## config.mk

```make
export PLATFORM = ihp-sg13g2
export DESIGN_NAME = fetch_unit
export DESIGN_NICKNAME = d
export VERILOG_FILES = /design/src/rtl/mips_pkg.sv /design/src/rtl/next_pc_calc.sv /design/src/rtl/fetch_unit.sv
export SDC_FILE = /design/constraint.sdc
export NUM_CORES = 1
export LEC_CHECK = 0
export ABC_AREA = 1
export BUFFER_PORTS_ARGS = -buffer_cell sg13g2_buf_4
export CAP_MARGIN = 40
export CORE_ASPECT_RATIO = 0.6
export CORE_MARGIN = 24
export CORE_UTILIZATION = 40
export CTS_BUF_LIST = sg13g2_buf_4 sg13g2_buf_8 sg13g2_buf_16
export DETAILED_ROUTE_END_ITERATION = 16
export GPL_TIMING_DRIVEN = 0
export SLEW_MARGIN = 15
export SYNTH_ARGS = -nofsm -noshare
export SYNTH_HDL_FRONTEND = slang
export SYNTH_SLANG_ARGS = --single-unit
```

## constraint.sdc

```tcl
create_clock -name i_clk -period 3.95 [get_ports i_clk]
set_input_delay 0.395 -clock i_clk [delete_from_list [all_inputs] [get_ports i_clk]]
set_output_delay 0.395 -clock i_clk [all_outputs]
set_load 0.05 [all_outputs]
```

## src/rtl/mips_pkg.sv

```systemverilog
// Shared definitions for the fetch stage: instruction field geometry,
// fetch FSM state encoding and immediate helpers.
package mips_pkg;

    localparam int INSTR_W = 32;
    localparam int OP_MSB  = 31;
    localparam int OP_LSB  = 26;
    localparam int IMM_W   = 16;
    localparam int JADDR_W = 26;

    localparam logic [1:0] S_IDLE  = 2'd0;
    localparam logic [1:0] S_REQ   = 2'd1;
    localparam logic [1:0] S_VALID = 2'd2;
    localparam logic [1:0] S_ERR   = 2'd3;

    // Sign-extended branch offset already scaled to a byte distance.
    function automatic logic [INSTR_W-1:0] sext_imm_x4(input logic [IMM_W-1:0] imm);
        return {{(INSTR_W - IMM_W - 2){imm[IMM_W-1]}}, imm, 2'b00};
    endfunction

endpackage

```

## src/rtl/next_pc_calc.sv

```systemverilog
// Combinational next-PC selection: jump target, taken-branch target or
// sequential PC. Jump has priority over branch.
module next_pc_calc
    import mips_pkg::*;
(
    input  logic [INSTR_W-1:0] i_pc_plus4,
    input  logic [JADDR_W-1:0] i_jidx,
    input  logic               i_branch,
    input  logic               i_zero,
    input  logic               i_jump,
    output logic [INSTR_W-1:0] o_next_pc
);

    logic [INSTR_W-1:0] w_branch_tgt;
    logic [INSTR_W-1:0] w_jump_tgt;

    // The branch immediate is the low half of the jump index field.
    assign w_branch_tgt = i_pc_plus4 + sext_imm_x4(i_jidx[IMM_W-1:0]);
    assign w_jump_tgt   = {i_pc_plus4[INSTR_W-1:INSTR_W-4], i_jidx, 2'b00};

    // Priority select of the PC that follows the retiring instruction
    always_comb begin
        o_next_pc = i_pc_plus4;
        if (i_jump) begin
            o_next_pc = w_jump_tgt;
        end else if (i_branch && i_zero) begin
            o_next_pc = w_branch_tgt;
        end else begin
            o_next_pc = i_pc_plus4;
        end
    end

endmodule

```

## src/rtl/fetch_unit.sv

```systemverilog
// Instruction fetch stage: one outstanding imem request, registered
// instruction handed to decode under valid/ready, next PC chosen on retire.
module fetch_unit
    import mips_pkg::*;
#(
    parameter logic [31:0] RESET_PC = 32'h0000_0000,
    parameter int          MAX_WAIT = 16
)(
    input  logic        i_clk,
    input  logic        i_rst,
    output logic        o_imem_req,
    output logic [31:0] o_imem_addr,
    input  logic        i_imem_ack,
    input  logic [31:0] i_imem_rdata,
    output logic [31:0] o_instr,
    output logic        o_instr_valid,
    input  logic        i_instr_ready,
    output logic [31:0] o_pc,
    output logic [31:0] o_pc_plus4,
    input  logic        i_branch,
    input  logic        i_zero,
    input  logic        i_jump,
    output logic        o_fetch_err
);

    localparam logic [7:0] WAIT_LAST = 8'(MAX_WAIT - 1);

    logic [1:0]         r_state;
    logic [1:0]         w_state_nxt;
    logic [INSTR_W-1:0] r_pc;
    logic [INSTR_W-1:0] r_pc_plus4;
    logic [INSTR_W-1:0] r_instr;
    logic [7:0]         r_wait;
    logic               r_req;
    logic               r_valid;
    logic               r_err;
    logic               w_retire;
    logic [INSTR_W-1:0] w_next_pc;

    assign w_retire = (r_state == S_VALID) && i_instr_ready;

    next_pc_calc u_next_pc (
        .i_pc_plus4 (r_pc_plus4),
        .i_jidx     (r_instr[JADDR_W-1:0]),
        .i_branch   (i_branch),
        .i_zero     (i_zero),
        .i_jump     (i_jump),
        .o_next_pc  (w_next_pc)
    );

    // Fetch sequencing; an ack in the final allowed wait cycle still wins
    always_comb begin
        w_state_nxt = r_state;
        case (r_state)
            S_IDLE: begin
                w_state_nxt = S_REQ;
            end
            S_REQ: begin
                if (i_imem_ack) begin
                    w_state_nxt = S_VALID;
                end else if (r_wait == WAIT_LAST) begin
                    w_state_nxt = S_ERR;
                end else begin
                    w_state_nxt = S_REQ;
                end
            end
            S_VALID: begin
                if (i_instr_ready) begin
                    w_state_nxt = S_REQ;
                end else begin
                    w_state_nxt = S_VALID;
                end
            end
            S_ERR: begin
                w_state_nxt = S_ERR;
            end
            default: begin
                w_state_nxt = S_IDLE;
            end
        endcase
    end

    // State, wait counter, captured instruction and PC registers
    always_ff @(posedge i_clk or posedge i_rst) begin
        if (i_rst) begin
            r_state    <= S_IDLE;
            r_pc       <= RESET_PC;
            r_pc_plus4 <= RESET_PC + 32'd4;
            r_instr    <= 32'd0;
            r_wait     <= 8'd0;
            r_req      <= 1'b0;
            r_valid    <= 1'b0;
            r_err      <= 1'b0;
        end else begin
            r_state <= w_state_nxt;
            r_req   <= (w_state_nxt == S_REQ);
            r_valid <= (w_state_nxt == S_VALID);
            r_err   <= (w_state_nxt == S_ERR);
            if (r_state == S_REQ) begin
                if (i_imem_ack) begin
                    r_instr <= i_imem_rdata;
                    r_wait  <= 8'd0;
                end else begin
                    r_wait  <= r_wait + 8'd1;
                end
            end
            if (w_retire) begin
                r_pc       <= w_next_pc;
                r_pc_plus4 <= w_next_pc + 32'd4;
            end
        end
    end

    assign o_imem_req    = r_req;
    assign o_imem_addr   = r_pc;
    assign o_instr       = r_instr;
    assign o_instr_valid = r_valid;
    assign o_pc          = r_pc;
    assign o_pc_plus4    = r_pc_plus4;
    assign o_fetch_err   = r_err;

endmodule

```

==> results.toml, run 1 <==
[power]
power.share.combinational_pct = 51.3
switchingPower_mw = 2.87
p_clk_share_pct = 13.5
total_power_mw = 6.96
peakVddDrop_uv = 7520
swShare_pct = 41.3
power.internal_mw = 4.08
pwr-share-seq_pct = 35.1
powerDensity_nw_per_um2 = 464
p_leak_nw = 914

[global_routing]
overflow = 0
grt_max_degree = 17
grt_pass1_wl_mm = 45.1
antenna_found_initial = 0
grt_pass1_vias = 6145
grtUsageTotal_pct = 8.33

[place]
placed_area_sq_um = 14200
placedCellCount = 990
globalplace.congestion = 0.537
place_hpwl_mm = 24.7
portBuffers = 162

[worst_setup_path]
cp_data_arrival_time_ps = 3830
path_common_cell = "nand2_2"
crit_type = "in -> reg"
end_kind = "flip-flop"
cp.required_ps = 4130
cp_slowest_stage_delay_ps = 200
worst_path_max_delay_cell = "buf_1"
setup.worst_path.start_class = "primary input"
crit_fanout = 8

[floorplanning]
rows = 34
die_h_microns = 179
dieArea_sq_um = 47800
die_w_microns = 267
taps = 0
initial_core_util_pct = 40.9
core_area_sq_um = 28100
io_pins = 170

[cells_and_area]
drive_gt1_share_pct = 23.5
n_fill_cell = 1629
fin_cells = 1017
diodes = 0
regArea_sq_um = 5140
final_cell_area_sq_um = 15000
nets = 1051
synthToLayoutAreaGrowth_pct = 30.6
multiInputGateArea_sq_um = 5320

[timing]
drv_slew = 0
drv_fanout = 1
clock-skew-final_ps = 8.78
period_needed_ps = 3650
rsz0062_at_grt = "no"
min_period_over_period_pct = 92.5
timing.fmax_mhz = 274
relSlewSlack_pct = 86.3
setup_viol = 0
fin_hold_ws_ps = 261
worst_pin_slew_ps = 343
hold_viol = 0

[run]
cap_violations = 0

[drt]
wl_mm = 30.2
antenna_left = 0
drt-initial-drc-count = 307
dr.pass1.iters = 4
wl_metal4_microns = 484
drc = 0
dr_wl_metal3_mm = 15.1
avgViaCountPerCell = 5.67
wl_metal2_mm = 14.6
vias = 5765
wire_per_inst_microns = 29.7

[synthesis]
synth_cell_types = 33
avgSynthCellArea_sq_um = 14.7
syn_area_sq_um = 11500
netlist_instances = 779
ys_ff_latch = 105
yosysSeqAreaShare_pct = 44.8
synth-warning-count = 1

[clocking]
cts_sinks = 105
htree_levels = 4
clockBufferDepth = 2
cts_tree = "done"
clkLatencyLatePin_ps = 300
cts_buffers = 17
cts_root_buffer = "buf_8"
clkTransAtPathRegs_ps = 30

[min_path]
hp-class = "in -> reg"

[status]
violations = "max-fanout violations"
status = "complete, but fails checks"
-- stage by stage --
step           TNS (ps)  util [%]  setup WS (ps)
6_report              0      53.5            296
5_1_grt               0      53.5           7.49
4_1_cts               0      53.4            162
3_5_place_dp       -211      50.6          -94.4
3_3_place_gp          0      49.4            433
2_1_floorplan         0         -            954
-- path summary, 6_finish.rpt --
check / startpoint / end / slack (ps) / cells past startpoint
worst max-delay path: i_jump / o_pc_plus4[30] / 300 / 34
worst min-delay path: i_imem_rdata[15] / o_instr[15] / 260 / 3
worst max register to register: o_instr[0] / o_pc_plus4[30] / 540 / 30
worst min register to register: o_imem_addr[28] / o_imem_addr[28] / 310 / 2
max in group asynchronous: i_rst / o_pc_plus4[4] / 2720 / 6
min in group asynchronous: i_rst / o_pc_plus4[10] / 740 / 4
-- timing repair --
item,in CTS,in global routing
resized for setup,0,1
hold buffers,0,0
hold endpoints to repair,0,0
setup buffers,0,3
setup endpoints to repair,0,5
-- worst max-delay path, delay by kind of cell --
| kind | cells | cell delay (ps) |
|---|---|---|
| and+or+nand+nor | 28 | 2750 |
| buffers and inverters | 5 | 560 |
| AOI/OAI and AO/OA | 1 | 110 |
-- cell type report --
class                   instances  share of cell area, %
plain buffers                  64                   3.80
clock buffers                  17                   4.99
clock inverters                 7                  0.254
inverters                      81                   3.00
multi-input cells             528                   35.4
flip-flops and latches        105                   34.3
tie cells                       6                  0.290
repair buffers                209                   18.0
-- cell families after synthesis --
| group | after synthesis | synth area share, % |
|---|---|---|
| DFF | 105 | 44.8 |
| buffers and inverters | 145 | 8.88 |
| other | 1 | 0.0632 |
| xor gates and xnor gates | 49 | 6.19 |
| AOI/OAI and AO/OA | 124 | 10.4 |
| and+or+nand+nor | 312 | 22.9 |
| muxes | 43 | 6.81 |
-- power groups by stage --
stage,sequential [mW],combinational [mW],clock [mW]
2_1_floorplan,3.10,1.70,0
3_3_place_gp,2.47,3.49,0
3_5_place_dp,2.47,3.57,0
4_1_cts,2.46,3.59,0.964
5_1_grt,2.51,3.85,0.998
6_report,2.45,3.57,0.940
-- placed cells by master (no fill, tap or decap), types with 4 or more instances in the layout --
cell type and instances:
xnor2_1 27, nor2b_1 9, nor3_1 13, buf_16 17
nand2_2 29, tielo 6, a21oi_1 50, o21ai_1 46
mux2_1 42, buf_8 5, a22oi_1 23, nor2_1 68
nand4_1 5, nor2b_2 7, buf_4 162, nand2b_1 11
nand3_1 38, inv_1 85, xor2_1 22, nor2_2 4
buf_1 104, dfrbpq_1 105, nand2_1 118
-- state kept, by name, summed over array words and instances, names as in the netlist --
signal,cells
o_instr,32
o_imem_addr,30
o_pc_plus4,30
r_wait,8
r_state,2
o_fetch_err,1
o_imem_req,1
o_instr_valid,1
-- metal layers --
layer	global-route usage (%)	part of all wire (%)	up-vias
Metal4	0.0278	1.6	2
Metal3	15.2	50	66
Metal1	-	-	3042
Metal5	0	0.0099	-
Metal2	18.4	48	2655
-- Yosys cell counts --
cell type	count	area, sq um
dfrbpq_1	105	5140
buf_8	4	94.3
tielo	1	7.26
buf_2	1	9.07
nand2b_2	2	29.0
nand3_1	38	345
nand2_2	29	316
a21oi_1	50	454
nand4_1	5	54.4
and2_2	1	10.9
xor2_1	22	319
nand2b_1	11	99.8
nand2_1	118	856
a22oi_1	23	250
mux2_1	42	762
mux2_2	1	20.0
nor3_2	3	49.0
nor2_2	4	43.5
a21oi_2	3	43.5
o21ai_1	46	417
nor3_1	13	118
inv_1	78	425
buf_1	58	421
inv_2	2	14.5
nand3b_1	2	25.4
nor2b_1	9	81.6
buf_16	1	45.4
xnor2_1	27	392
and2_1	2	18.1
inv_4	1	10.9
nor2b_2	7	88.9
a221oi_1	2	29.0
nor2_1	68	494
Note: power is estimated with default switching activity, not from simulation.
==> run 2, diff against run 1 <==
--- a/config.mk
+++ b/config.mk
@@ -14,6 +14,7 @@
 export CTS_BUF_LIST = sg13g2_buf_4 sg13g2_buf_8 sg13g2_buf_16
 export DETAILED_ROUTE_END_ITERATION = 16
 export GPL_TIMING_DRIVEN = 0
+export PLACE_DENSITY = 0.65
 export SLEW_MARGIN = 15
 export SYNTH_ARGS = -nofsm -noshare
 export SYNTH_HDL_FRONTEND = slang
==> constraint.sdc (replaced) <==
create_clock -name i_clk -period 3 [get_ports i_clk]
set_input_delay 0.3 -clock i_clk [delete_from_list [all_inputs] [get_ports i_clk]]
set_output_delay 0.3 -clock i_clk [all_outputs]
set_load 0.05 [all_outputs]
==> run 2 against run 1 <==
The flow finishes with violations (max-fanout violations, negative setup slack). Flip-flop and latch count stayed put. Register-to-register slack lost 760 ps. Via count increased by 11%. Die area unchanged. Sequential power rose by 32%. Cell count grew 14%. Total power up 39%. First-iteration DRC count grew 22%. Core utilization is 4.3 points higher. Critical endpoint is now o_pc_plus4[29].
==> results.toml, run 2 (synthesized netlist as in run 1, its figures left out) <==
[status]
status = "complete, but fails checks"
violations = "max-fanout violations, negative setup slack"

[worst_setup_path]
cp.required_ps = 3170
setup.worst_path.start_class = "flip-flop"
worst_path_max_delay_cell = "dfrbpq_2"
cp_data_arrival_time_ps = 3400
crit_fanout = 4
crit_type = "reg -> reg"
path_common_cell = "nand2_2"
path_buf_inv = 4
crit_family = "simple AND/OR/NAND/NOR gates"
cp_slowest_stage_delay_ps = 210
end_kind = "flip-flop"

[floorplanning]
io_pins = 170
rows = 34
taps = 0
core_area_sq_um = 28100
die_h_microns = 179
dieArea_sq_um = 47800
die_w_microns = 267
initial_core_util_pct = 40.9

[cells_and_area]
final_cell_area_sq_um = 16200
final_cell_mix = "buf_1 (225), buf_4 (164), dfrbpq_1 (99), nand2_1 (97), inv_1 (84)"
nets = 1191
largest_reg_flops = 32
fin_cells = 1157
diodes = 0
synthToLayoutAreaGrowth_pct = 41.2
final_common_cell = "buf_1"
drive_gt1_share_pct = 25.2

[clocking]
cts_buffers = 17
clockBufferDepth = 2
htree_levels = 4
cts_hold_buf = 0
cts_root_buffer = "buf_8"
cts_sinks = 105
clkTransAtPathRegs_ps = 30
clkLatencyLatePin_ps = 300
cts_tree = "done"

[timing]
worst_pin_slew_ps = 350
rsz0062_at_grt = "yes"
drv_fanout = 1
timing.fmax_mhz = 310
hold_viol = 0
final.setup.worst_slack_ps = -224
period_needed_ps = 3220
relSlewSlack_pct = 86.0
min_period_over_period_pct = 107
clock-skew-final_ps = 10.3
drv_slew = 0
setup_viol = 6
setup_tns_ps = -1200

[drt]
wl_metal4_microns = 977
wl_metal2_mm = 16.1
drt-initial-drc-count = 374
vias = 6419
antenna_left = 0
avgViaCountPerCell = 5.55
dr.pass1.iters = 5
wl_mm = 32.8
drc = 0
wire_per_inst_microns = 28.3
dr_wl_metal3_mm = 15.7

[place]
place_hpwl_mm = 24.7
portBuffers = 162
placed_area_sq_um = 14200
placedCellCount = 990
globalplace.congestion = 0.537

[global_routing]
antenna_found_initial = 0
grt_max_degree = 17
overflow = 0
grt_pass1_vias = 7018
grt_pass1_wl_mm = 50.8
grtUsageTotal_pct = 9.32

[power]
peakVddDrop_uv = 9160
total_power_mw = 9.65
powerDensity_nw_per_um2 = 595
p_leak_nw = 857

[min_path]
hp-class = "in -> reg"

[run]
cap_violations = 0
## run 2: changes by cell type in the layout (fill, tap and decap cells not counted), sizes merged
cell  delta
buf    +140
## run 2: path summary, 6_finish.rpt
path | from | slack, ps | cells past startpoint | endpoint
worst max register to register | o_instr[1] | -220 | 31 | o_pc_plus4[29]
min in group asynchronous | i_rst | 640 | 4 | o_pc_plus4[10]
worst min register to register | o_imem_addr[28] | 310 | 2 | o_imem_addr[28]
worst max-delay path | o_instr[1] | -220 | 31 | o_pc_plus4[29]
max in group asynchronous | i_rst | 1860 | 6 | o_imem_addr[29]
worst min-delay path | i_imem_rdata[15] | 160 | 3 | o_instr[15]
## run 2: area by class of cell
| type | count | area (sq um) |
|---|---|---|
| fill | 1559 | 11800 |
| multi-input combinational | 528 | 5420 |
| sequential | 105 | 5150 |
| timing repair buffer | 349 | 3800 |
| clock buffer | 17 | 749 |
| buffer | 64 | 570 |
| inverter | 81 | 452 |
| tie | 6 | 43.5 |
| clock inverter | 7 | 38.1 |
## run 2: metrics by stage
step / hold slack, ps / setup slack, ps / utilization (%)
floorplan: 284 / 23.2 / -
detailed placement: 302 / -949 / 50.6
finish: 164 / -224 / 57.8
global route: 147 / -539 / 57.8
CTS: 149 / -80.7 / 58.2
global placement: 301 / -422 / 49.4
## run 2: timing repair
| item | in CTS | in global routing |
|---|---|---|
| gates cloned | 0 | 0 |
| setup buffers | 181 | 30 |
| endpoints found under the setup margin | 10 | 25 |
| pin swaps | 31 | 22 |
| gates resized for setup | 21 | 36 |
## run 2: where the power goes
group | switching, mW | total, mW | internal, mW
Sequential | 0.438 | 3.23 | 2.79
Clock | 0.439 | 1.25 | 0.806
Combinational | 3.12 | 5.18 | 2.05
Total | 4.00 | 9.65 | 5.65
## run 2: worst min-delay path, cell delays in order
cell and delay, ps:
buf_4 60, nand2_1 30, o21ai_1 40
## run 2: routing by layer
metal   track usage (%)  part of all wire (%)
Metal5                0                 0.085
Metal4            0.353                   3.0
Metal3             16.0                    48
Metal2             21.6                    49
==> run 3, diff against run 2 <==
--- a/config.mk
+++ b/config.mk
@@ -9,7 +9,6 @@
 export BUFFER_PORTS_ARGS = -buffer_cell sg13g2_buf_4
 export CAP_MARGIN = 40
 export CORE_ASPECT_RATIO = 0.6
-export CORE_MARGIN = 24
 export CORE_UTILIZATION = 40
 export CTS_BUF_LIST = sg13g2_buf_4 sg13g2_buf_8 sg13g2_buf_16
 export DETAILED_ROUTE_END_ITERATION = 16
==> constraint.sdc (replaced) <==
create_clock -name i_clk -period 3 [get_ports i_clk]
set_input_delay 0.3 -clock i_clk [delete_from_list [all_inputs] [get_ports i_clk]]
set_output_delay 0.3 -clock i_clk [all_outputs]
set_load 0.02 [all_outputs]
==> run 3 against run 2 <==
The flow still finishes with violations (max-fanout violations, negative setup slack). Hold slack improved by 0.85 ps. Design area decreased by 0.31%. Maximum frequency decreased by 2.9%.
==> results.toml, run 3 (synthesized netlist as in run 1, its figures left out) <==
[clocking]
cts_hold_buf = 0
clkTransAtPathRegs_ps = 30
clkLatencyLatePin_ps = 300
cts_buffers = 17
htree_levels = 4
cts_root_buffer = "buf_8"
cts_tree = "done"
cts_sinks = 105
clockBufferDepth = 2

[worst_setup_path]
timing.rr.start = "o_instr[1]"
crit_fanout = 4
crit_type = "reg -> reg"
cp_slowest_stage_delay_ps = 220
end_kind = "flip-flop"
path_common_cell = "buf_1"
ff2ff_path_depth = 39
cp.required_ps = 3180
setup.worst_path.start_class = "flip-flop"
ff2ff_setup_slack_ps = -320
worst_path_max_delay_cell = "dfrbpq_2"
worstReg2RegEnd = "o_pc_plus4[19]"
cp_data_arrival_time_ps = 3500

[global_routing]
grt_pass1_wl_mm = 46.9
overflow = 0
antenna_found_initial = 0
grtUsageTotal_pct = 9.67
grt_pass1_vias = 6590
grt_max_degree = 17

[timing]
drv_slew = 0
setup_viol = 12
fin_hold_ws_ps = 165
period_needed_ps = 3320
rsz0062_at_grt = "yes"
hold_viol = 0
relSlewSlack_pct = 85.8
min_period_over_period_pct = 111
drv_fanout = 1
timing.fmax_mhz = 301
final.setup.worst_slack_ps = -319
clock-skew-final_ps = 5.84
worst_pin_slew_ps = 355

[place]
pre_cts_slack_ps = -935
globalplace.congestion = 0.512
placedCellCount = 990
portBuffers = 162
placed_area_sq_um = 14200
place_hpwl_mm = 23.6

[cells_and_area]
fin_cells = 1155
drive_gt1_share_pct = 24.7
final_common_cell = "buf_1"
largest_reg_flops = 32
diodes = 0
final_cell_mix = "buf_1 (230), buf_4 (164), dfrbpq_1 (101), nand2_1 (95), inv_1 (83)"
synthToLayoutAreaGrowth_pct = 40.8
nets = 1189
final_cell_area_sq_um = 16200

[run]
cap_violations = 0

[power]
peakVddDrop_uv = 7760
total_power_mw = 8.66
p_leak_nw = 856
powerDensity_nw_per_um2 = 536

[floorplanning]
core_area_sq_um = 28100
io_pins = 170
dieArea_sq_um = 42200
rows = 34
die_h_microns = 166
taps = 0
die_w_microns = 254
initial_core_util_pct = 40.9

[drt]
drt-initial-drc-count = 386
dr.pass1.iters = 5
wire_per_inst_microns = 27.1
vias = 6472
drc = 0
avgViaCountPerCell = 5.60
wl_mm = 31.3
antenna_left = 0

[status]
violations = "max-fanout violations, negative setup slack"
status = "complete, but fails checks"

[min_path]
hold_start = "i_imem_rdata[11]"
hp-class = "in -> reg"
timing.hold.worst_endpoint = "o_instr[11]"
min_path_cells = 3
run 3: cell types whose count changed in the layout (fill, tap and decap cells not counted), sizes merged:
cell,delta
buf,-2
run 3: area by class of cell:
class	instances	area (sq um)
Clock buffer	17	749
Sequential cell	105	5150
Multi-Input combinational cell	528	5420
Timing Repair Buffer	347	3740
Inverter	81	454
Tie cell	6	43.5
Clock inverter	7	38.1
Buffer	64	570
Fill cell	1575	11900
run 3: power breakdown:
| part | internal [mW] | switching [mW] |
|---|---|---|
| clock | 0.805 | 0.436 |
| sequential | 2.79 | 0.445 |
| combinational | 1.97 | 2.22 |
| total | 5.57 | 3.10 |
run 3: worst max-delay path by stage:
stage                     from             end  cells after the start
floorplan               i_jump  o_pc_plus4[31]                     31
global route        o_instr[1]  o_pc_plus4[19]                     39
global placement        i_zero  o_pc_plus4[30]                     31
CTS                 o_instr[1]  o_pc_plus4[11]                     41
finish              o_instr[1]  o_pc_plus4[19]                     39
detailed placement      i_jump  o_pc_plus4[30]                     31
run 3: repair_timing:
action / in CTS / in global routing
resized for setup: 13 / 37
pin swaps: 22 / 25
setup buffers: 123 / 81
setup endpoints to repair: 10 / 21
run 3: critical path, delay by kind of cell (launching register included):
family,cells,cell delay (ps)
compound gates,4,310
flops,1,220
simple gates,19,1480
buf+inv,16,1190
run 3: per-stage QoR:
step           utilization, %  setup TNS [ps]
4_1_cts                  56.7           -9.71
5_1_grt                  57.6           -5920
2_1_floorplan               -               0
3_3_place_gp             49.4          -18010
6_report                 57.6           -2360
3_5_place_dp             50.6           -7620
run 3: layer usage:
| metal | track usage (%) | vias up | wire, microns |
|---|---|---|---|
| Metal1 | - | 3321 | - |
| Metal2 | 21.6 | 2941 | 15000 |
| Metal3 | 17.4 | 203 | 15000 |
| Metal4 | 0.124 | 7 | 1230 |
| Metal5 | 0 | - | 64 |
